==> config.mk <==
export PLATFORM = ihp-sg13g2
export DESIGN_NAME = cond_ctl
export DESIGN_NICKNAME = d
export VERILOG_FILES = /design/src/rtl/cond_ctl_pkg.sv /design/src/rtl/sync_ff.sv /design/src/rtl/cond_ctl.sv
export SDC_FILE = /design/constraint.sdc
export NUM_CORES = 1
export LEC_CHECK = 0
export ABC_AREA = 1
export BUFFER_PORTS_ARGS = -buffer_cell sg13g2_buf_4
export CAP_MARGIN = 15
export CELL_PAD_IN_SITES_DETAIL_PLACEMENT = 1
export CELL_PAD_IN_SITES_GLOBAL_PLACEMENT = 1
export CORE_MARGIN = 20
export CORE_UTILIZATION = 40
export CTS_BUF_LIST = sg13g2_buf_4
export CTS_CLUSTER_SIZE = 7
export DETAILED_ROUTE_END_ITERATION = 10
export PLACE_DENSITY_LB_ADDON = 0.1
export SLEW_MARGIN = 20
export SYNTH_ARGS = -nofsm -noshare
export SYNTH_HDL_FRONTEND = slang
export SYNTH_HIERARCHICAL = 1
export SYNTH_SLANG_ARGS = --single-unit
==> constraint.sdc <==
create_clock -name clk -period 3.1 [get_ports clk]
set_input_delay 0.31 -clock clk [delete_from_list [all_inputs] [get_ports clk]]
set_output_delay 0.31 -clock clk [all_outputs]
set_load 0.02 [all_outputs]
==> src/rtl/cond_ctl_pkg.sv <==
// Shared types and constants for the cond_ctl keep/drop controller.
package cond_ctl_pkg;

  typedef enum logic [1:0] {
    IDLE,
    DECIDE,
    ASSERT,
    RTZ
  } state_e;

  // Dual-rail encoding as {ctl_b, ctl_a}
  localparam logic [1:0] RAIL_NULL = 2'b00;
  localparam logic [1:0] RAIL_KEEP = 2'b01;
  localparam logic [1:0] RAIL_DROP = 2'b10;

  localparam int unsigned DECIM_W = 8;

  function automatic logic [1:0] rail_of(input logic keep);
    return keep ? RAIL_KEEP : RAIL_DROP;
  endfunction

endpackage

==> src/rtl/sync_ff.sv <==
// Multi-flop synchronizer for a single asynchronous level, with async active-low clear.
module sync_ff #(
  parameter int unsigned STAGES = 2
) (
  input  logic clk,
  input  logic rst,
  input  logic d,
  output logic q
);

  logic [STAGES-1:0] ff_q;

  always_ff @(posedge clk or negedge rst) begin
    if (!rst) begin
      ff_q <= '0;
    end else begin
      ff_q <= {ff_q[STAGES-2:0], d};
    end
  end

  assign q = ff_q[STAGES-1];

endmodule

==> src/rtl/cond_ctl.sv <==
// Synchronous keep/drop policy engine driving the dual-rail control channel of cond_sink.
// Optional decimation of kept tokens is enabled with the COND_CTL_DECIM_EN macro.
module cond_ctl
  import cond_ctl_pkg::*;
#(
  parameter int unsigned N           = 32,
  parameter int unsigned SYNC_STAGES = 2,
  parameter int unsigned CNT_W       = 16
) (
  input  logic               clk,
  input  logic               rst,
  input  logic               r_i,
  input  logic [N-1:0]       d_i,
  output logic               ctl_a,
  output logic               ctl_b,
  input  logic               actl_i,
  input  logic [N-1:0]       match_val,
  input  logic [N-1:0]       match_mask,
  input  logic               invert,
`ifdef COND_CTL_DECIM_EN
  input  logic [DECIM_W-1:0] decim,
`endif
  output logic               busy,
  output logic [CNT_W-1:0]   kept_cnt,
  output logic [CNT_W-1:0]   drop_cnt
);

  logic req_s, ack_s;

  sync_ff #(.STAGES(SYNC_STAGES)) u_sync_req (
    .clk (clk),
    .rst (rst),
    .d   (r_i),
    .q   (req_s)
  );

  sync_ff #(.STAGES(SYNC_STAGES)) u_sync_ack (
    .clk (clk),
    .rst (rst),
    .d   (actl_i),
    .q   (ack_s)
  );

  state_e           state_q, state_d;
  logic [N-1:0]     d_q, val_q, mask_q;
  logic             inv_q;
  logic [1:0]       rail_q, rail_d;
  logic [CNT_W-1:0] kept_q, kept_d, drop_q, drop_d;
  logic             take, keep_raw, keep_dec;

  // d_i is bundled with r_i, so it is only captured once the synchronized request is seen
  assign take     = (state_q == IDLE) && req_s && !ack_s;
  assign keep_raw = ((((d_q ^ val_q) & mask_q) == '0)) ^ inv_q;

`ifdef COND_CTL_DECIM_EN
  logic [DECIM_W-1:0] decim_q, dcnt_q, dcnt_d;

  assign keep_dec = keep_raw && (dcnt_q == '0);

  always_comb begin
    dcnt_d = dcnt_q;
    if (state_q == DECIDE && keep_raw) begin
      dcnt_d = (dcnt_q >= decim_q) ? '0 : dcnt_q + DECIM_W'(1);
    end
  end

  always_ff @(posedge clk or negedge rst) begin
    if (!rst) begin
      decim_q <= '0;
      dcnt_q  <= '0;
    end else begin
      if (take) decim_q <= decim;
      dcnt_q <= dcnt_d;
    end
  end
`else
  assign keep_dec = keep_raw;
`endif

  always_ff @(posedge clk or negedge rst) begin
    if (!rst) begin
      state_q <= IDLE;
    end else begin
      state_q <= state_d;
    end
  end

  always_comb begin
    state_d = state_q;
    unique case (state_q)
      IDLE:    if (req_s && !ack_s) state_d = DECIDE;
      DECIDE:  state_d = ASSERT;
      ASSERT:  if (ack_s) state_d = RTZ;
      // Waiting for the request to fall keeps a held r_i from counting as a second token
      RTZ:     if (!ack_s && !req_s) state_d = IDLE;
      default: state_d = IDLE;
    endcase
  end

  always_comb begin
    rail_d = RAIL_NULL;
    if (state_q == DECIDE) begin
      rail_d = rail_of(keep_dec);
    end else if (state_q == ASSERT && !ack_s) begin
      rail_d = rail_q;
    end
    busy = (state_q != IDLE);
  end

  always_comb begin
    kept_d = kept_q;
    drop_d = drop_q;
    if (state_q == DECIDE) begin
      if (keep_dec) begin
        if (kept_q != '1) kept_d = kept_q + CNT_W'(1);
      end else begin
        if (drop_q != '1) drop_d = drop_q + CNT_W'(1);
      end
    end
  end

  always_ff @(posedge clk or negedge rst) begin
    if (!rst) begin
      d_q    <= '0;
      val_q  <= '0;
      mask_q <= '0;
      inv_q  <= 1'b0;
      rail_q <= RAIL_NULL;
      kept_q <= '0;
      drop_q <= '0;
    end else begin
      if (take) begin
        d_q    <= d_i;
        val_q  <= match_val;
        mask_q <= match_mask;
        inv_q  <= invert;
      end
      rail_q <= rail_d;
      kept_q <= kept_d;
      drop_q <= drop_d;
    end
  end

  assign ctl_a    = rail_q[0];
  assign ctl_b    = rail_q[1];
  assign kept_cnt = kept_q;
  assign drop_cnt = drop_q;

endmodule
==> results of run 1 <==
[registers in the layout, indices dropped and copies added, names as in the netlist]
| signal | flops |
|---|---|
| d_q | 32 |
| drop_cnt | 16 |
| inv_q | 1 |
| kept_cnt | 16 |
| mask_q | 32 |
| rail_q | 2 |
| state_q | 2 |
| u_sync_ack/ff_q | 2 |
| u_sync_req/ff_q | 2 |
| val_q | 32 |
[metrics by stage]
stage | instance area [um2] | setup WS, ps | cells | power, W | util
after detailed placement | 13700 | 859 | 778 | 0.00464 | 0.485
after floorplan | 11600 | 1430 | 614 | 0.00423 | -
after CTS | 14500 | 835 | 838 | 0.00569 | 0.513
final | 14500 | 848 | 838 | 0.00562 | 0.513
after global placement | 13700 | 1010 | 778 | 0.00457 | 0.485
after global routing | 14500 | 628 | 838 | 0.00593 | 0.513
[power groups by stage]
| stage | sequential (W) | clock [W] | combinational, W |
|---|---|---|---|
| 2_1_floorplan | 0.00351 | 0 | 0.000723 |
| 3_3_place_gp | 0.00355 | 0 | 0.00102 |
| 3_5_place_dp | 0.00358 | 0 | 0.00106 |
| 4_1_cts | 0.00355 | 0.00106 | 0.00107 |
| 5_1_grt | 0.00360 | 0.00115 | 0.00118 |
| 6_report | 0.00354 | 0.00104 | 0.00104 |
[cells in the mapped netlist]
library cell  count
nand2_2          34
a21oi_1          30
buf_1            15
xor2_1           15
nand4_1           4
buf_8             2
nand2_1          91
nor2_1           38
inv_1            49
nor2b_1          11
a21o_1            2
dfrbpq_1        137
or2_1             6
nand3_1          59
mux2_1           75
xnor2_1          11
nand2b_1         12
buf_4             5
nor3_2            5
o21ai_1           9
nor2b_2           1
nor3_1            3
[cell families (layout without fill, tap and decap cells)]
| family | after synthesis | in the layout | synth area share |
|---|---|---|---|
| flip-flops | 137 | 137 | 0.579 |
| multiplexers | 75 | 75 | 0.117 |
| buffers and inverters | 71 | 295 | 0.0427 |
| AND/OR/NAND/NOR | 264 | 264 | 0.196 |
| XOR/XNOR | 26 | 26 | 0.0326 |
| AO/OA/AOI/OAI | 41 | 41 | 0.0327 |
[critical path, stage by stage (launching register included)]
cell      delay, ps
dfrbpq_1        240
nand2_2         100
nor3_2          160
nand4_1         250
nor3_2          200
nand3_1         210
nor3_2          140
nand3_1         280
nand2_2         150
buf_1           260
nand2_1          90
nand2_1          40
[cell type report]
type,count,share of cell area
sequential,137,0.463
multi-input combinational,406,0.303
timing repair buffer,188,0.163
clock buffer,49,0.0491
inverter,49,0.0184
clock inverter,9,0.00338
[routing by layer]
metal | GRT usage | up-vias | wire length (um)
Metal4 | 0 | 0 | 79
Metal3 | 0.109 | 23 | 9850
Metal1 | - | 2567 | -
Metal5 | 0 | - | 0
Metal2 | 0.187 | 2081 | 13400
[how the worst min path moves through the flow]
stage                          to  cells past startpoint  slack [ps]               start
5_1_grt                  val_q[3]                      3          50        match_val[3]
6_report                 val_q[9]                      3         100        match_val[9]
4_1_cts                  val_q[9]                      3          80        match_val[9]
3_3_place_gp   u_sync_req/ff_q[1]                      0         190  u_sync_req/ff_q[0]
2_1_floorplan  u_sync_ack/ff_q[1]                      0         180  u_sync_ack/ff_q[0]
3_5_place_dp   u_sync_ack/ff_q[1]                      0         190  u_sync_ack/ff_q[0]
[repair_timing]
action	in CTS	in global routing
setup endpoints to repair	0	0
hold buffers	2	0
setup buffers	0	0
hold endpoints to repair	2	0
==> flow_metrics.tcl, run 1 <==
set metrics [dict create \
    status "finished with violations" \
    violations "fanout limit" \
    insertion_delay_ps 390 \
    wl_um 23300 \
    reg2reg_to "kept_cnt[2]" \
    finalSetupTns_ps 0 \
    synth_area_leaders "dfrbpq_1, mux2_1, nand2_1, nand3_1, nand2_2" \
    seq_area_um2 6710 \
    cp-endpoint "kept_cnt[2]" \
    h-tree-depth 5 \
    mostFrequentLayoutCells "buf_4, dfrbpq_1, nand2_1, mux2_1, nand3_1" \
    start_util 0.410 \
    drive_gt1_frac 0.267 \
    p_seq_frac 0.630 \
    avgSynthCellArea_um2 18.9 \
    syn_nets 715 \
    slew_headroom 0.884 \
    yosysTopAreaCellShare 0.579 \
    root_buffer "buf_4" \
    placementRows 44 \
    fmax_mhz 444 \
    drt.antenna.violating_nets 0 \
    swShare 0.208 \
    peakVddDrop_mv 5.58 \
    cts.clk_slew.worst_paths_ps 40 \
    rr_worst_depth 11 \
    end_kind "flip-flop" \
    start_kind "flip-flop" \
    synth_seq_cells 137 \
    nWellTaps 0 \
    num-nets-final 932 \
    grt.total_usage 0.0720 \
    die_area_um2 44200 \
    setup.worst_path.class "reg -> reg" \
    skew_ps 13.9 \
    final_common_cell "buf_4" \
    numCtsBuffers 49 \
    switchingPower_w 0.00117 \
    min_period_over_period 0.727 \
    grt_start_max_net_pins 17 \
    dr.pass1.iters 4 \
    arrival_ps 2520 \
    num_vias 4671 \
    drt_iter0_markers 187 \
    yosysWarnings 5 \
    drv_slew 0 \
    fill_cells 1846 \
    powerDensity_nw_per_um2 388 \
    ioPinCount 136 \
    clk_path_buf_depth 3 \
    core_um2 28300 \
    internal_power_w 0.00445 \
    diodes 0 \
    whs_ps 103 \
    fin_crit_ps 2250 \
    antenna_found_initial 0 \
    portBuffers 135 \
    routabilityCongestion 0.549 \
    hold_class "in -> reg" \
    r2r-start "kept_cnt[0]" \
    finalHoldViolCount 0 \
    netlist_area_um2 11600 \
    rsz0062_at_grt "no" \
    power_frac_comb 0.185 \
    die_x_um 210 \
    yosys.area.top_type "dfrbpq_1" \
    cts_repair_resize_count 0 \
    yosysUniqueCellTypes 22 \
    dp_hpwl_um 18700 \
    cp_max_fo 8 \
    die_h_um 210 \
    area_growth_pct 25.0 \
    p_clk_frac 0.185 \
    grt_pass1_wl_um 36400 \
    reg2reg_slack_ps 850 \
    postSynthCellCount 614 \
    yosysSeqAreaShare 0.579 \
    wl_per_cell_um 27.8 \
    worstMarginPinSlew_ps 291 \
    overflow 0 \
    drv_fanout 1 \
    max_cap_violations 0 \
    cp_data_required_time_ps 3360 \
    finalSetupViolCount 0 \
    critPathLaunch "kept_cnt[0]" \
    cts_tree "done" \
    vias_per_cell 5.57 \
    clock_sinks 137 \
    p_leak_nw 887 \
    grt_pass1_vias 5247 \
    route.detailed.drc 0 \
    multiInputGateArea_um2 4390 \
]
(Power assumes the default switching activity.)
==> inputs of run 2 (changes only) <==
==> constraint.sdc (replaced) <==
create_clock -name clk -period 2.2 [get_ports clk]
set_input_delay 0.22 -clock clk [delete_from_list [all_inputs] [get_ports clk]]
set_output_delay 0.22 -clock clk [all_outputs]
set_load 0.02 [all_outputs]
==> flow_metrics.tcl, run 2 (synthesis gave the netlist of run 1 again) <==
set metrics [dict create \
    fin_area_um2 16000 \
    diodes 0 \
    cp_data_required_time_ps 2480 \
    crit_slowest_cell "nand4_1" \
    min_period_over_period 0.917 \
    status "finished with violations" \
    grt_pass1_wl_um 37400 \
    path_cells "nand2_2 -> nor3_2 -> nand4_1 -> nor3_2 -> nand3_1 -> nor3_2 -> nand3_1 -> buf_1 -> buf_1 -> nand3_1 -> nand2_2" \
    finalSetupViolCount 0 \
    nWellTaps 0 \
    routabilityCongestion 0.551 \
    vias_per_cell 5.49 \
    grt_pass1_vias 5444 \
    start_kind "flip-flop" \
    setup.worst_path.class "reg -> reg" \
    numCtsBuffers 49 \
    worstMarginPinSlew_ps 297 \
    wl_metal4_um 128 \
    area_growth_pct 38.4 \
    ioPinCount 136 \
    reg2reg_slack_ps 180 \
    hold_depth 3 \
    start_util 0.410 \
    pre_cts_ws_ps 161 \
    wl_per_cell_um 28.0 \
    cts_tree "done" \
    p_leak_nw 813 \
    final_common_cell "buf_4" \
    grt_start_max_net_pins 17 \
    arrival_ps 2300 \
    die_area_um2 44200 \
    route.detailed.drc 0 \
    end_kind "flip-flop" \
    portBuffers 135 \
    max_cap_violations 0 \
    die_h_um 210 \
    grt-busiest-layer "Metal2" \
    hold_class "in -> reg" \
    placementRows 44 \
    cpPeakStageDelay_ps 260 \
    core_um2 28300 \
    finalSetupTns_ps 0 \
    finalPower_w 0.00809 \
    powerDensity_nw_per_um2 504 \
    num-nets-final 1029 \
    top_regs "d_q: 32 flops, mask_q: 32 flops, val_q: 32 flops" \
    overflow 0 \
    clk_path_buf_depth 3 \
    wl_um 26200 \
    dr.pass1.iters 4 \
    rr_worst_depth 11 \
    insertion_delay_ps 400 \
    fin_crit_ps 2020 \
    hold_end "val_q[2]" \
    drt.antenna.violating_nets 0 \
    skew_ps 12.8 \
    drv_fanout 1 \
    num_vias 5136 \
    cp_max_fo 8 \
    antenna_found_initial 0 \
    path_delay_family "simple AND/OR/NAND/NOR gates" \
    slew_headroom 0.882 \
    fmax_mhz 496 \
    cts.clk_slew.worst_paths_ps 40 \
    grt.metal4_usage 0.00170 \
    die_x_um 210 \
    metal3_usage 0.113 \
    r2r-start "kept_cnt[0]" \
    finalHoldViolCount 0 \
    metal2_length_um 15500 \
    dp_hpwl_um 18800 \
    worst_slack_ps 183 \
    root_buffer "buf_4" \
    grt.total_usage 0.0740 \
    mostFrequentLayoutCells "buf_4, dfrbpq_1, dlygate4sd3_1, nand2_1, mux2_1" \
    clock_sinks 137 \
    instances_no_fill 935 \
    violations "fanout limit" \
    drv_slew 0 \
    drive_gt1_frac 0.246 \
    drt_iter0_markers 211 \
    reg2reg_to "kept_cnt[4]" \
    hold_start "match_val[2]" \
    cp_num_buf_inv 2 \
    h-tree-depth 5 \
    dp.cells 778 \
    peakVddDrop_mv 7.69 \
    grt_use_metal2 0.191 \
    dr_wl_metal3_um 10600 \
    dpl-instance-area_um2 13700 \
]
-- run 2: cell count changes in the layout (fill, tap and decap cells not counted) --
cell / before / now
dlygate4sd3_1: 2 / 95
buf_2: 0 / 6
buf_1: 51 / 49
-- run 2: what timing repair did --
| item | CTS | global route |
|---|---|---|
| setup buffers | 0 | 4 |
| hold buffers | 35 | 60 |
| endpoints found under the setup margin | 0 | 16 |
| endpoints found under the hold margin | 35 | 62 |
| gates resized for setup | 0 | 0 |
-- run 2: layer usage --
metal,vias up,part of all wire
Metal2,2364,0.59
Metal1,2753,-
Metal4,0,0.0049
Metal3,19,0.41
Metal5,-,0
-- run 2: worst max path at each step --
stage / startpoint / to / slack (ps) / depth (start not counted)
6_report: kept_cnt[0] / kept_cnt[4] / 180 / 11
5_1_grt: kept_cnt[0] / kept_cnt[4] / -30 / 11
3_5_place_dp: drop_cnt[0] / drop_cnt[1] / 160 / 11
3_3_place_gp: drop_cnt[0] / drop_cnt[2] / 320 / 11
2_1_floorplan: kept_cnt[0] / kept_cnt[4] / 530 / 12
4_1_cts: drop_cnt[0] / drop_cnt[3] / 140 / 11
-- run 2: metrics by stage --
step,hold slack [ps],util
3_3_place_gp,186,0.485
4_1_cts,0.0608,0.532
2_1_floorplan,184,-
3_5_place_dp,187,0.485
6_report,13.9,0.568
5_1_grt,-11.7,0.568
-- run 2: layout make-up --
class	count	area (um2)
Multi-Input combinational cell	406	4390
Inverter	49	267
Sequential cell	137	6710
Clock buffer	49	711
Fill cell	1758	12200
Timing Repair Buffer	285	3920
Clock inverter	9	49.0
-- run 2: where the power goes --
part / internal [W] / total [W] / switching [W]
registers: 0.00462 / 0.00500 / 0.000376
clock network: 0.000824 / 0.00150 / 0.000674
logic: 0.000922 / 0.00160 / 0.000675
total: 0.00637 / 0.00809 / 0.00173
-- run 2: tightest hold or removal path: cells and delay by family --
family,cells,cell delay [ps]
compound gates,1,40
buf+inv,1,60
simple gates,1,60
==> inputs of run 3 (changes only) <==
--- a/config.mk
+++ b/config.mk
@@ -6,17 +6,16 @@
 export NUM_CORES = 1
 export LEC_CHECK = 0
 export ABC_AREA = 1
-export BUFFER_PORTS_ARGS = -buffer_cell sg13g2_buf_4
+export BUFFER_PORTS_ARGS = -buffer_cell sg13g2_buf_1
 export CAP_MARGIN = 15
 export CELL_PAD_IN_SITES_DETAIL_PLACEMENT = 1
 export CELL_PAD_IN_SITES_GLOBAL_PLACEMENT = 1
-export CORE_MARGIN = 20
 export CORE_UTILIZATION = 40
 export CTS_BUF_LIST = sg13g2_buf_4
 export CTS_CLUSTER_SIZE = 7
 export DETAILED_ROUTE_END_ITERATION = 10
 export PLACE_DENSITY_LB_ADDON = 0.1
-export SLEW_MARGIN = 20
+export SLEW_MARGIN = 40
 export SYNTH_ARGS = -nofsm -noshare
 export SYNTH_HDL_FRONTEND = slang
 export SYNTH_HIERARCHICAL = 1
==> flow_metrics.tcl, run 3 (synthesis gave the netlist of run 1 again) <==
set metrics [dict create \
    slew_headroom 0.894 \
    min_period_over_period 0.856 \
    dp.cells 784 \
    dr.pass1.iters 4 \
    dp_hpwl_um 18300 \
    cpPeakStageDelay_ps 240 \
    hold_class "in -> reg" \
    cp_max_fo 8 \
    num-nets-final 1024 \
    drt_iter0_markers 171 \
    h-tree-depth 5 \
    crit_slowest_cell "dfrbpq_1" \
    clock_sinks 137 \
    finalHoldViolCount 0 \
    finalSetupTns_ps 0 \
    skew_ps 13.6 \
    powerDensity_nw_per_um2 533 \
    placementRows 44 \
    overflow 0 \
    ioPinCount 136 \
    arrival_ps 2160 \
    core_um2 28300 \
    postCtsSetupBuffers 0 \
    root_buffer "buf_4" \
    nWellTaps 0 \
    route.detailed.drc 0 \
    instances_no_fill 930 \
    wl_um 24800 \
    insertion_delay_ps 400 \
    fin_crit_ps 1880 \
    die_x_um 205 \
    drive_gt1_frac 0.102 \
    area_growth_pct 29.1 \
    fill_cells 1831 \
    top_regs "d_q: 32 flops, mask_q: 32 flops, val_q: 32 flops" \
    finalSetupViolCount 0 \
    routabilityCongestion 0.557 \
    max_cap_violations 0 \
    grt_pass1_wl_um 36800 \
    p_leak_nw 848 \
    rsz0062_at_grt "no" \
    num_vias 5031 \
    grt_start_max_net_pins 17 \
    cts_hold_buf 37 \
    peakVddDrop_mv 8.88 \
    die_area_um2 42100 \
    antenna_found_initial 0 \
    drt.antenna.violating_nets 0 \
    start_kind "flip-flop" \
    violations "fanout limit" \
    whs_ps 32.4 \
    drv_slew 0 \
    die_h_um 205 \
    clk_path_buf_depth 3 \
    grt.total_usage 0.0767 \
    start_util 0.410 \
    setup.worst_path.class "reg -> reg" \
    path_delay_family "simple AND/OR/NAND/NOR gates" \
    cts_tree "done" \
    wl_per_cell_um 26.7 \
    portBuffers 135 \
    drv_fanout 1 \
    cts.clk_slew.worst_paths_ps 40 \
    worstMarginPinSlew_ps 266 \
    grt_pass1_vias 5501 \
    status "finished with violations" \
    numCtsBuffers 49 \
    cp_num_buf_inv 2 \
    final_common_cell "buf_1" \
    fmax_mhz 531 \
    diodes 0 \
    cp_data_required_time_ps 2480 \
    cts_repair_resize_count 0 \
    end_kind "flip-flop" \
    fin_util 0.530 \
    vias_per_cell 5.41 \
    mostFrequentLayoutCells "buf_1, dfrbpq_1, nand2_1, dlygate4sd3_1, mux2_1" \
    path_cells "nand2_2 -> nor3_2 -> nand4_1 -> nor3_2 -> nand4_1 -> nor2b_2 -> nand3_1 -> buf_1 -> buf_1 -> nand3_1 -> nand2_1" \
]
run 3: stage by stage:
stage | setup WS, ps | cell area, um2 | power [W]
after floorplan | 533 | 11600 | 0.00596
final | 317 | 15000 | 0.00798
after detailed placement | 320 | 12800 | 0.00646
after global placement | 383 | 12800 | 0.00636
after CTS | 297 | 14100 | 0.00799
after global routing | 26.9 | 15000 | 0.00838
run 3: worst paths after layout:
path / startpoint / endpoint / slack (ps) / depth (start not counted)
max in group asynchronous: rst / val_q[3] / 1360 / 4
setup / recovery: drop_cnt[0] / drop_cnt[1] / 320 / 11
hold reg to reg: u_sync_ack/ff_q[0] / u_sync_ack/ff_q[1] / 200 / 0
setup reg to reg: drop_cnt[0] / drop_cnt[1] / 320 / 11
hold / removal: match_val[13] / val_q[13] / 30 / 3
min in group asynchronous: rst / d_q[12] / 130 / 1
run 3: worst register-to-register path, stage delays in order, from the launching register on:
cell and delay [ps]:
dfrbpq_1 240, nand2_2 100, nor3_2 160, nand4_1 230, nor3_2 120, nand4_1 230, nor2b_2 100, nand3_1 130
buf_1 150, buf_1 180, nand3_1 80, nand2_1 60
run 3: where the power goes:
part	switching (W)	internal, W
clock	0.000665	0.000824
combinational	0.000665	0.000830
sequential	0.000376	0.00462
run 3: final cells by class:
type | count | area [um2] | share of cell area
inverter | 49 | 267 | 0.0178
multi-input combinational | 406 | 4390 | 0.293
sequential | 137 | 6710 | 0.448
clock inverter | 9 | 49.0 | 0.00327
timing repair buffer | 280 | 2840 | 0.190
clock buffer | 49 | 711 | 0.0475
run 3: metal layers:
metal	routed length, um	GRT usage
Metal5	0	0
Metal4	122	0
Metal3	10200	0.120
Metal2	14400	0.194
